### config.mk
export PLATFORM = ihp-sg13g2
export DESIGN_NAME = key_command_encoder_flat
export DESIGN_NICKNAME = d
export VERILOG_FILES = /design/src/rtl/key_command_encoder_pkg.sv /design/src/rtl/key_command_encoder_if.sv /design/src/rtl/key_command_encoder_debouncer.sv /design/src/rtl/key_command_encoder.sv /design/src/flat_wrapper.sv
export SDC_FILE = /design/constraint.sdc
export NUM_CORES = 1
export LEC_CHECK = 0
export BUFFER_PORTS_ARGS = -buffer_cell sg13g2_buf_2
export CAP_MARGIN = 25
export CORE_AREA = 20 20 83 86
export CTS_CLUSTER_DIAMETER = 40
export DETAILED_ROUTE_END_ITERATION = 6
export DIE_AREA = 0 0 103 106
export GPL_ROUTABILITY_DRIVEN = 1
export MAX_ROUTING_LAYER = Metal4
export PLACE_DENSITY = 0.57
export SKIP_LAST_GASP = 1
export SLEW_MARGIN = 10
export SYNTH_ARGS = -nofsm -noshare
export SYNTH_HDL_FRONTEND = slang
export SYNTH_SLANG_ARGS = --single-unit
### constraint.sdc
create_clock -name clk -period 0.8 [get_ports clk]
set_input_delay 0.24 -clock clk [delete_from_list [all_inputs] [get_ports clk]]
set_output_delay 0.24 -clock clk [all_outputs]
set_load 0.05 [all_outputs]
### src/rtl/key_command_encoder_pkg.sv
// Shared types and constants for the player-command producer.
// Command encoding matches what the game FSM consumes.
package key_command_encoder_pkg;

  typedef enum logic [1:0] {
    CMD_NONE  = 2'd0,
    CMD_HIT   = 2'd1,
    CMD_STAND = 2'd2
  } game_command_t;

  localparam int HIT_KEY   = 0;
  localparam int STAND_KEY = 1;

  localparam logic KEY_STATE_UP   = 1'b1;
  localparam logic KEY_STATE_DOWN = 1'b0;

endpackage

### src/rtl/key_command_encoder_if.sv
// One-deep valid/ready command channel from the key encoder to the game FSM.
interface key_command_encoder_if;
  import key_command_encoder_pkg::*;

  game_command_t cmd;
  logic          cmd_valid;
  logic          cmd_ready;
  logic          cmd_dropped;

  modport master (output cmd, output cmd_valid, output cmd_dropped, input  cmd_ready);
  modport slave  (input  cmd, input  cmd_valid, input  cmd_dropped, output cmd_ready);

endinterface

### src/rtl/key_command_encoder_debouncer.sv
// Per-key synchronizer, debounce counter, stable level and registered press pulse.
module key_debouncer
  import key_command_encoder_pkg::*;
#(
  parameter int DEBOUNCE_CYCLES = 4
) (
  input  logic clk,
  input  logic reset,
  input  logic key_raw,
  output logic key_down,
  output logic press
);

  localparam int                CNT_W   = $clog2(DEBOUNCE_CYCLES);
  localparam logic [CNT_W-1:0]  CNT_MAX = CNT_W'(DEBOUNCE_CYCLES - 1);

  logic             sync1_q, sync1_d;
  logic             sync2_q, sync2_d;
  logic             stable_q, stable_d;
  logic [CNT_W-1:0] cnt_q, cnt_d;
  logic             press_q, press_d;

  always_comb begin
    // NOTE: every comb output gets a default first so no path can infer a latch.
    sync1_d  = key_raw;
    sync2_d  = sync1_q;
    stable_d = stable_q;
    cnt_d    = '0;
    press_d  = 1'b0;
    if (sync2_q != stable_q) begin
      if (cnt_q == CNT_MAX) begin
        stable_d = sync2_q;
        press_d  = (sync2_q == KEY_STATE_DOWN);
      end else begin
        cnt_d = cnt_q + 1'b1;
      end
    end
  end

  always_ff @(posedge clk) begin
    // NOTE: state flops use non-blocking assignment so all flops update together.
    if (reset) begin
      sync1_q  <= KEY_STATE_UP;
      sync2_q  <= KEY_STATE_UP;
      stable_q <= KEY_STATE_UP;
      cnt_q    <= '0;
      press_q  <= 1'b0;
    end else begin
      sync1_q  <= sync1_d;
      sync2_q  <= sync2_d;
      stable_q <= stable_d;
      cnt_q    <= cnt_d;
      press_q  <= press_d;
    end
  end

  assign key_down = (stable_q == KEY_STATE_DOWN);
  assign press    = press_q;

endmodule

### src/rtl/key_command_encoder.sv
// Turns debounced HIT/STAND presses into one-deep valid/ready commands.
// STAND wins a same-edge tie; anything that cannot be loaded is reported via cmd_dropped.
module key_command_encoder
  import key_command_encoder_pkg::*;
#(
  parameter int DEBOUNCE_CYCLES = 4
) (
  input  logic                   clk,
  input  logic                   reset,
  input  logic [1:0]             keys,
  output logic [1:0]             key_down,
  key_command_encoder_if.master  cmd_if
);

  logic [1:0] press;

  for (genvar k = 0; k < 2; k++) begin : g_key
    key_debouncer #(.DEBOUNCE_CYCLES(DEBOUNCE_CYCLES)) u_deb (
      .clk      (clk),
      .reset    (reset),
      .key_raw  (keys[k]),
      .key_down (key_down[k]),
      .press    (press[k])
    );
  end

  game_command_t cmd_q, cmd_d;
  logic          cmd_valid_q, cmd_valid_d;
  logic          cmd_dropped_q, cmd_dropped_d;
  logic          accept, loadable;

  always_comb begin
    accept        = cmd_valid_q && cmd_if.cmd_ready;
    loadable      = !cmd_valid_q || accept;
    cmd_d         = cmd_q;
    cmd_valid_d   = cmd_valid_q;
    cmd_dropped_d = 1'b0;
    if (press[STAND_KEY] && loadable) begin
      cmd_d         = CMD_STAND;
      cmd_valid_d   = 1'b1;
      cmd_dropped_d = press[HIT_KEY];
    end else if (press[HIT_KEY] && loadable) begin
      cmd_d       = CMD_HIT;
      cmd_valid_d = 1'b1;
    end else if (|press) begin
      // Both-key collisions still produce a single drop pulse.
      cmd_dropped_d = 1'b1;
    end else if (accept) begin
      cmd_d       = CMD_NONE;
      cmd_valid_d = 1'b0;
    end
  end

  always_ff @(posedge clk) begin
    if (reset) begin
      cmd_q         <= CMD_NONE;
      cmd_valid_q   <= 1'b0;
      cmd_dropped_q <= 1'b0;
    end else begin
      cmd_q         <= cmd_d;
      cmd_valid_q   <= cmd_valid_d;
      cmd_dropped_q <= cmd_dropped_d;
    end
  end

  assign cmd_if.cmd         = cmd_q;
  assign cmd_if.cmd_valid   = cmd_valid_q;
  assign cmd_if.cmd_dropped = cmd_dropped_q;

endmodule

### src/flat_wrapper.sv
// flat-port wrapper written by rule: the top's interface ports become plain ports
module key_command_encoder_flat import key_command_encoder_pkg::*;
#(
  parameter int DEBOUNCE_CYCLES = 4
)
  (clk, reset, keys, key_down, cmd_if_cmd, cmd_if_cmd_valid, cmd_if_cmd_dropped, cmd_if_cmd_ready);
  key_command_encoder_if cmd_if_i ();
  input  logic clk;
  input  logic reset;
  input  logic [1:0] keys;
  output logic [1:0] key_down;
  output wire logic [$bits(cmd_if_i.cmd)-1:0] cmd_if_cmd;
  output wire logic [$bits(cmd_if_i.cmd_valid)-1:0] cmd_if_cmd_valid;
  output wire logic [$bits(cmd_if_i.cmd_dropped)-1:0] cmd_if_cmd_dropped;
  input wire logic [$bits(cmd_if_i.cmd_ready)-1:0] cmd_if_cmd_ready;
  assign cmd_if_cmd = cmd_if_i.cmd;
  assign cmd_if_cmd_valid = cmd_if_i.cmd_valid;
  assign cmd_if_cmd_dropped = cmd_if_i.cmd_dropped;
  assign cmd_if_i.cmd_ready = cmd_if_cmd_ready;
  key_command_encoder #(.DEBOUNCE_CYCLES(DEBOUNCE_CYCLES)) u_core (.clk(clk), .reset(reset), .keys(keys), .key_down(key_down), .cmd_if(cmd_if_i));
endmodule
# == Yosys cells after proc, flatten, opt, wreduce, memory -nomap -nowiden ==
# Cells that the tools add are included.
# totals
ramBits,0
memories,0
input_bits,5
out_inout_bits,6
word_cells,58
regBits,16
latchBits,0
romBits,0
# classes
mux,11
div_mod_pow,0
mul,0
shifts,0
bitwise,8
addsub,2
n_reduce_logical,17
n_lt_le_gt_ge,0
eq_ne,6
# op_table
op,n
$reduce_or 3->1,4
$mux 2,4
$not 1->1,8
$reduce_and 2->1,4
$mux 1,7
$add 2x1->2 const B,2
$eq 2x2->1 const B,2
$reduce_or 2->1,2
$logic_and 1x1->1,3
$ne 3x1->1 const B,1
$reduce_bool 3->1,1
$ne 1x1->1,2
$ne 2x1->1 const B,1
$reduce_bool 2->1,1
$logic_not 1->1,1
$logic_or 1x1->1,1

# == Longest topological paths before layout ==
# Gate-level depths: netlist (run 1).
# logic_depth
depth_word,5
ltp_mapped,3
ltp_nobuf,3

# == Hierarchy ==
# A second synthesis (run 1) with hierarchy kept.
# unflattened
cells_unflattened,58
area_unflattened_um2,1195.7
# by_module_without_submodules
mod,area_each_um2,seq_area_each_um2,cells_each,n_inst
key_debouncer,428.2,293.9,19,2
key_command_encoder,339.3,196.0,20,1

# == Least setup slack after synthesis (run 1) ==
# No wires, ideal clock.
# synth_path
kind,reg2reg
startpoint,"register u_core.cmd_valid_q, in the netlist u_core.cmd_if.cmd_valid"
endpoint,"register u_core.cmd_q[0], in the netlist u_core.cmd_if.cmd[0]"
path_stages_with_launch,4
period_less_slack_ns,0.779
slack_ns,0.021
t_arrival_ns,0.655
setup_time_ns,0.124
path_buffers,0
required_ns,0.676
path_cell_list,dfrbpq_1 nor2b_1 o21ai_1 a21oi_1
# synth_between
elab_chain_len,5
word_cells_on_any_way,10
cone_classes,eq/ne (1); mux (1); reduce/logical (8)
# synth_rtl
item,line,source
start: declaration,key_command_encoder.sv:28,"logic cmd_valid_q, cmd_valid_d;"
start signal: assignment,key_command_encoder.sv:61,cmd_valid_q <= cmd_valid_d;
$logic_not 1->1 or $logic_and 1x1->1 (tied branches),"key_command_encoder.sv:34, key_command_encoder.sv:33",
$logic_or 1x1->1,key_command_encoder.sv:34,loadable = !cmd_valid_q || accept;
$logic_and 1x1->1,key_command_encoder.sv:42,end else if (press[HIT_KEY] && loadable) begin
$ne 2x1->1 (no line) or $reduce_bool 2->1 (tied branches),-,
$reduce_and 2->1 (no line),-,
end signal: assignment,key_command_encoder.sv:60,cmd_q <= cmd_d;
end: declaration,key_command_encoder.sv:27,"game_command_t cmd_q, cmd_d;"
# Parallel ways exist; a longest one is shown, timed or not.
# A chain may end at the register's enable or synchronous reset.

# == Worst setup path in the final report (run 1) ==
# layout_path
startpoint,register u_core.g_key[1].u_deb.stable_q
endpoint,output port key_down[1]
# layout_between
elab_chain_len,1
# layout_rtl
item,line,source
start: declaration,key_command_encoder_debouncer.sv:19,"logic stable_q, stable_d;"
start signal: assignment,key_command_encoder_debouncer.sv:51,stable_q <= stable_d;
$not 1->1,key_command_encoder_debouncer.sv:57,assign key_down = (stable_q == KEY_STATE_DOWN);
end: declaration,flat_wrapper.sv:11,output logic [1:0] key_down;
# No other way between the ends.

==> results.json, run 1 <==
{
  "outcome": "completed",
  "netlist.top_cell.by_area": "dfrbpq_1",
  "fmax_mhz": 1290,
  "htreeDepth": 2,
  "min_period_over_period": 0.969,
  "crit_path_cell_trace": "inv_1 > buf_8",
  "wl_metal2_um": 818,
  "multi_input_area_um2": 365,
  "regArea_um2": 789,
  "final.setup.tns_ns": 0,
  "drc": 0,
  "wl_metal3_um": 681,
  "die_w_um": 103,
  "ant_nets": 0,
  "ys_types": 18,
  "dpl.hpwl_um": 1150,
  "vdd_ir_drop_max_mv": 6.22,
  "cp_slowest_stage_delay_ns": 0.20,
  "cp-end-kind": "output port",
  "yosys.area.top_type_share": 0.659,
  "numCtsBuffers": 5,
  "p_per_area_mw_per_mm2": 922,
  "topRoutingLayerUsed": "Metal4",
  "crit_start": "u_core.g_key[1].u_deb.stable_q",
  "design_power_total_w": 0.00138,
  "slew_headroom": 0.945,
  "gp_congestion": 0.600,
  "path_class": "reg2out",
  "rows": 16,
  "min_path_type": "in2reg",
  "num_antenna_cells": 0,
  "grt_util_all_layers": 0.0325,
  "clockBufferDepth": 2,
  "die-area_mm2": 0.0109,
  "ys_warn_count": 1,
  "power.net_switching_w": 0.000184,
  "synth-seq-cells": 16,
  "vias_per_cell": 4.70,
  "io_pins": 11,
  "clk_pin_slew_ns": 0.05,
  "worst-path-buf-inv": 2,
  "final_util": 0.397,
  "critPathSlowestCell": "dfrbpq_2",
  "worstMarginPinSlew_ns": 0.139,
  "grt_pass1_wl_um": 2430,
  "hold_viol": 0,
  "final_nets": 96,
  "crit_path_start_kind": "register",
  "die_h_um": 106,
  "maxCapViolCount": 0,
  "wl_per_cell_um": 16.9,
  "cp_max_fo": 3,
  "netSwitchingFraction": 0.133,
  "finalSetupViolations": 0,
  "cp_top_family": "flip-flops",
  "metal4WireLength_um": 3,
  "drive_above_1_share": 0.247,
  "grt_overflow": 0,
  "holdCritStartpoint": "keys[0]",
  "required_ns": 0.56,
  "hold_slack_ns": 0.223,
  "yosysSeqAreaShare": 0.659,
  "antenna_found_initial": 0,
  "layout_commonest_cell": "tiehi",
  "wl_um": 1500,
  "place.port_buffers": 10,
  "n_fill_cell": 249,
  "cts.sink_count": 16,
  "p_int_w": 0.00120,
  "drv_fanout": 0,
  "avgSynthCellArea_um2": 20.9,
  "area_growth_syn_to_layout_pct": 25.9,
  "initial_core_util": 0.315,
  "vias": 418,
  "p_leak_nw": 146,
  "first_pass_iters": 3,
  "clkLatencyLatePin_ns": 0.18,
  "drtIter0Drc": 20,
  "r2r_start": "u_core.cmd_if.cmd_valid",
  "place_inst": 83,
  "cts_tree": "done",
  "cts_root_buf": "buf_2",
  "final_cells": 89,
  "synth_area_leaders": "dfrbpq_1 66%, xnor2_1 4.9%, or2_1 4.6%",
  "grt_max_degree": 9,
  "pwr-share-seq": 0.770,
  "synthCells": 57,
  "min_period_ns": 0.775,
  "clkPwrFrac": 0.205,
  "grt_pass1_vias": 417,
  "synth_area_mm2": 0.00119,
  "rsz0062_at_grt": "yes",
  "combPwrFrac": 0.025,
  "layout_common_cells": "16 x tiehi, 13 x dfrbpq_1, 12 x buf_2",
  "num_tap_cells": 0,
  "slew_viol_final": 0,
  "cp.arrival_ns": 0.54,
  "core-area_mm2": 0.00377,
  "worst_clock_skew_ns": 0.00263
}
==> per-stage QoR <==
step	setup slack, ns	area [µm²]
2_1_floorplan	0.0208	1300
3_5_place_dp	0.0579	1400
4_1_cts	-0.0156	1490
3_3_place_gp	0.0667	1400
5_1_grt	-0.0250	1500
6_report	0.0246	1500
==> registers in the layout, summed over array words and instances, names as in the netlist <==
signal / cells
u_core.cmd_if.cmd: 2
u_core.cmd_if.cmd_dropped: 1
u_core.cmd_if.cmd_valid: 1
u_core.g_key.u_deb.cnt_q: 4
u_core.g_key.u_deb.press: 2
u_core.g_key.u_deb.stable_q: 2
u_core.g_key.u_deb.sync1_q: 2
u_core.g_key.u_deb.sync2_q: 2
==> cells by family (layout without fill, tap and decap cells) <==
logic type | after synthesis | count (layout) | synth area share
buf+inv | 5 | 22 | 0.0290
other cells | 1 | 16 | 0.00610
mux | 2 | 2 | 0.0305
simple gates | 23 | 23 | 0.181
compound gates | 6 | 6 | 0.0457
xor+xnor | 4 | 4 | 0.0488
flops | 16 | 16 | 0.659
==> Yosys cell counts <==
master    instances
mux2_1            2
buf_2             1
nor4_1            2
nand2b_2          1
or2_1             6
nand3b_1          1
dfrbpq_1         16
o21ai_1           3
nor2_1            3
inv_1             2
nand2_2           2
xnor2_1           4
nand2_1           2
tiehi             1
buf_1             2
nor2b_1           2
a21oi_1           3
nor3_1            4
==> layer usage <==
layer	vias to the layer above	track usage
Metal2	169	0.0593
Metal4	0	0
Metal3	2	0.0365
Metal5	-	-
Metal1	247	-
==> cell type report <==
type                    instances  area share
inverters                       2     0.00847
flip-flops and latches         16       0.527
clock buffers                   5      0.0303
tie cells                      16      0.0775
repair buffers                 15       0.114
multi-input cells              35       0.243
==> path summary, 6_finish.rpt <==
check / endpoint / slack (ns) / cells past startpoint
min reg2reg: u_core.g_key[0].u_deb.sync2_q / 0.29 / 1
max reg2reg: u_core.cmd_if.cmd[0] / 0.16 / 3
min: u_core.g_key[0].u_deb.sync1_q / 0.22 / 2
max: key_down[1] / 0.02 / 2
==> repair_timing <==
item	4_1_cts	5_1_grt
gates resized for setup	7	3
setup buffers	0	1
setup endpoints to repair	3	3
hold buffers	0	0
==> power groups by stage <==
stage	sequential (W)	combinational [W]	clock, W
floorplan	0.00108	0.0000200	0
global placement	0.00108	0.0000331	0
detailed placement	0.00108	0.0000337	0
CTS	0.00106	0.0000339	0.000298
global route	0.00106	0.0000391	0.000331
finish	0.00106	0.0000342	0.000283
No activity file was read; power rests on OpenSTA's default activity.
==> run 2, diff against run 1 <==
--- a/config.mk
+++ b/config.mk
@@ -7,10 +7,10 @@
 export LEC_CHECK = 0
 export BUFFER_PORTS_ARGS = -buffer_cell sg13g2_buf_2
 export CAP_MARGIN = 25
-export CORE_AREA = 20 20 83 86
+export CORE_AREA = 18 18 81 84
 export CTS_CLUSTER_DIAMETER = 40
 export DETAILED_ROUTE_END_ITERATION = 6
-export DIE_AREA = 0 0 103 106
+export DIE_AREA = 0 0 99 102
 export GPL_ROUTABILITY_DRIVEN = 1
 export MAX_ROUTING_LAYER = Metal4
 export PLACE_DENSITY = 0.57
==> constraint.sdc (replaced) <==
create_clock -name clk -period 1 [get_ports clk]
set_input_delay 0.3 -clock clk [delete_from_list [all_inputs] [get_ports clk]]
set_output_delay 0.3 -clock clk [all_outputs]
set_load 0.05 [all_outputs]
==> results.json, run 2 (synthesized netlist as in run 1, its figures left out) <==
{
  "outcome": "completed",
  "antenna_found_initial": 0,
  "io_pins": 11,
  "final_nets": 94,
  "netSwitchingFraction": 0.133,
  "drtIter0Drc": 25,
  "htreeDepth": 2,
  "min_period_over_period": 0.875,
  "regArea_um2": 784,
  "drc": 0,
  "dpl.hpwl_um": 1230,
  "regMostFlops": "u_core.g_key.u_deb.cnt_q",
  "postCtsHoldBufs": 0,
  "worstMarginPinSlew_ns": 0.116,
  "gr-max-usage-layer": "Metal2",
  "grt_max_degree": 9,
  "rsz0062_at_grt": "no",
  "n_fill_cell": 269,
  "gp_congestion": 0.559,
  "required_ns": 0.70,
  "cts.sink_count": 16,
  "min_path_type": "in2reg",
  "num_tap_cells": 0,
  "drv_fanout": 0,
  "vias_per_cell": 4.51,
  "die_h_um": 102,
  "largest_register_ffs": 4,
  "maxCapViolCount": 0,
  "cp_top_family": "flip-flops",
  "p_per_area_mw_per_mm2": 770,
  "rows": 17,
  "crit_path_cell_trace": "buf_2",
  "final.setup.tns_ns": 0,
  "cts_tree": "done",
  "ant_nets": 0,
  "die_w_um": 99,
  "grtUsagemetal3": 0.0420,
  "grt_pass1_vias": 439,
  "cp-end-kind": "output port",
  "first_pass_iters": 2,
  "cp_slowest_stage_delay_ns": 0.23,
  "worst-path-buf-inv": 1,
  "p_int_w": 0.000956,
  "worst_clock_skew_ns": 0.00213,
  "finalSetupViolations": 0,
  "p_leak_nw": 163,
  "wl_um": 1530,
  "vdd_ir_drop_max_mv": 3.06,
  "fin_area_mm2": 0.00143,
  "grt_use_metal2": 0.0644,
  "core-area_mm2": 0.00401,
  "cts_root_buf": "buf_2",
  "clkLatencyLatePin_ns": 0.18,
  "multi_input_area_um2": 365,
  "numCtsBuffers": 5,
  "cts_resized": 0,
  "post-cts-setup-buffers": 0,
  "initial_core_util": 0.297,
  "grt_util_all_layers": 0.0360,
  "cp_max_fo": 5,
  "clockBufferDepth": 2,
  "slew_viol_final": 0,
  "pwr-share-seq": 0.770,
  "area_growth_syn_to_layout_pct": 20.4,
  "wl_per_cell_um": 17.6,
  "die-area_mm2": 0.0101,
  "grt_overflow": 0,
  "path_class": "reg2out",
  "critPathSlowestCell": "dfrbpq_1",
  "grt.metal4_usage": 0,
  "clk_pin_slew_ns": 0.05,
  "vias": 392,
  "power.net_switching_w": 0.000147,
  "drive_above_1_share": 0.207,
  "grt_pass1_wl_um": 2610,
  "min_period_ns": 0.875,
  "clkPwrFrac": 0.205,
  "hold_viol": 0,
  "slew_headroom": 0.954,
  "cp.arrival_ns": 0.57,
  "num_antenna_cells": 0,
  "layout_common_cells": "16 x dfrbpq_1, 16 x tiehi, 15 x buf_2",
  "place.port_buffers": 10,
  "fmax_mhz": 1140,
  "crit_path_start_kind": "register",
  "postPlaceCellArea_mm2": 0.00139,
  "combPwrFrac": 0.024
}
run 2: cell count changes in the layout (fill, tap and decap cells not counted):
cell      change
buf_8         -3
dfrbpq_1      +3
inv_1         +1
dfrbpq_2      -3
buf_2         +3
inv_2         -1
buf_1         -2
run 2: area by class of cell:
| type | instances | share of cell area |
|---|---|---|
| sequential | 16 | 0.547 |
| multi-input combinational | 35 | 0.254 |
| tie | 16 | 0.0810 |
| timing repair buffer | 13 | 0.0785 |
| clock buffer | 5 | 0.0316 |
| inverter | 2 | 0.00759 |
run 2: worst paths after layout:
check | slack, ns | cells after the start | from | to
setup / recovery | 0.13 | 1 | u_core.cmd_if.cmd_valid | cmd_if_cmd_valid
hold / removal | 0.29 | 2 | keys[0] | u_core.g_key[0].u_deb.sync1_q
setup reg to reg | 0.34 | 3 | u_core.cmd_if.cmd_valid | u_core.cmd_if.cmd[0]
hold reg to reg | 0.29 | 1 | u_core.g_key[0].u_deb.sync2_q | u_core.g_key[0].u_deb.press
run 2: layer usage:
| layer | wire length (µm) | vias to the layer above |
|---|---|---|
| Metal1 | - | 244 |
| Metal2 | 851 | 148 |
| Metal3 | 675 | 0 |
| Metal4 | 0 | 0 |
| Metal5 | 0 | - |
run 2: power groups by stage:
stage / clock network, W / logic, W / registers (W)
final: 0.000227 / 0.0000268 / 0.000850
after floorplan: 0 / 0.0000160 / 0.000860
after detailed placement: 0 / 0.0000263 / 0.000861
after global routing: 0.000276 / 0.0000314 / 0.000848
after global placement: 0 / 0.0000255 / 0.000861
after CTS: 0.000243 / 0.0000264 / 0.000849
run 2: stage by stage:
step | instances | utilization | power, W | hold slack [ns] | worst slack (ns)
after floorplan | 72 | - | 0.000876 | 0.261 | 0.221
after global placement | 82 | 0.346 | 0.000886 | 0.270 | 0.210
after detailed placement | 82 | 0.346 | 0.000887 | 0.279 | 0.181
after CTS | 87 | 0.357 | 0.00112 | 0.272 | 0.0987
after global routing | 87 | 0.357 | 0.00116 | 0.254 | 0.0450
final | 87 | 0.357 | 0.00110 | 0.285 | 0.125
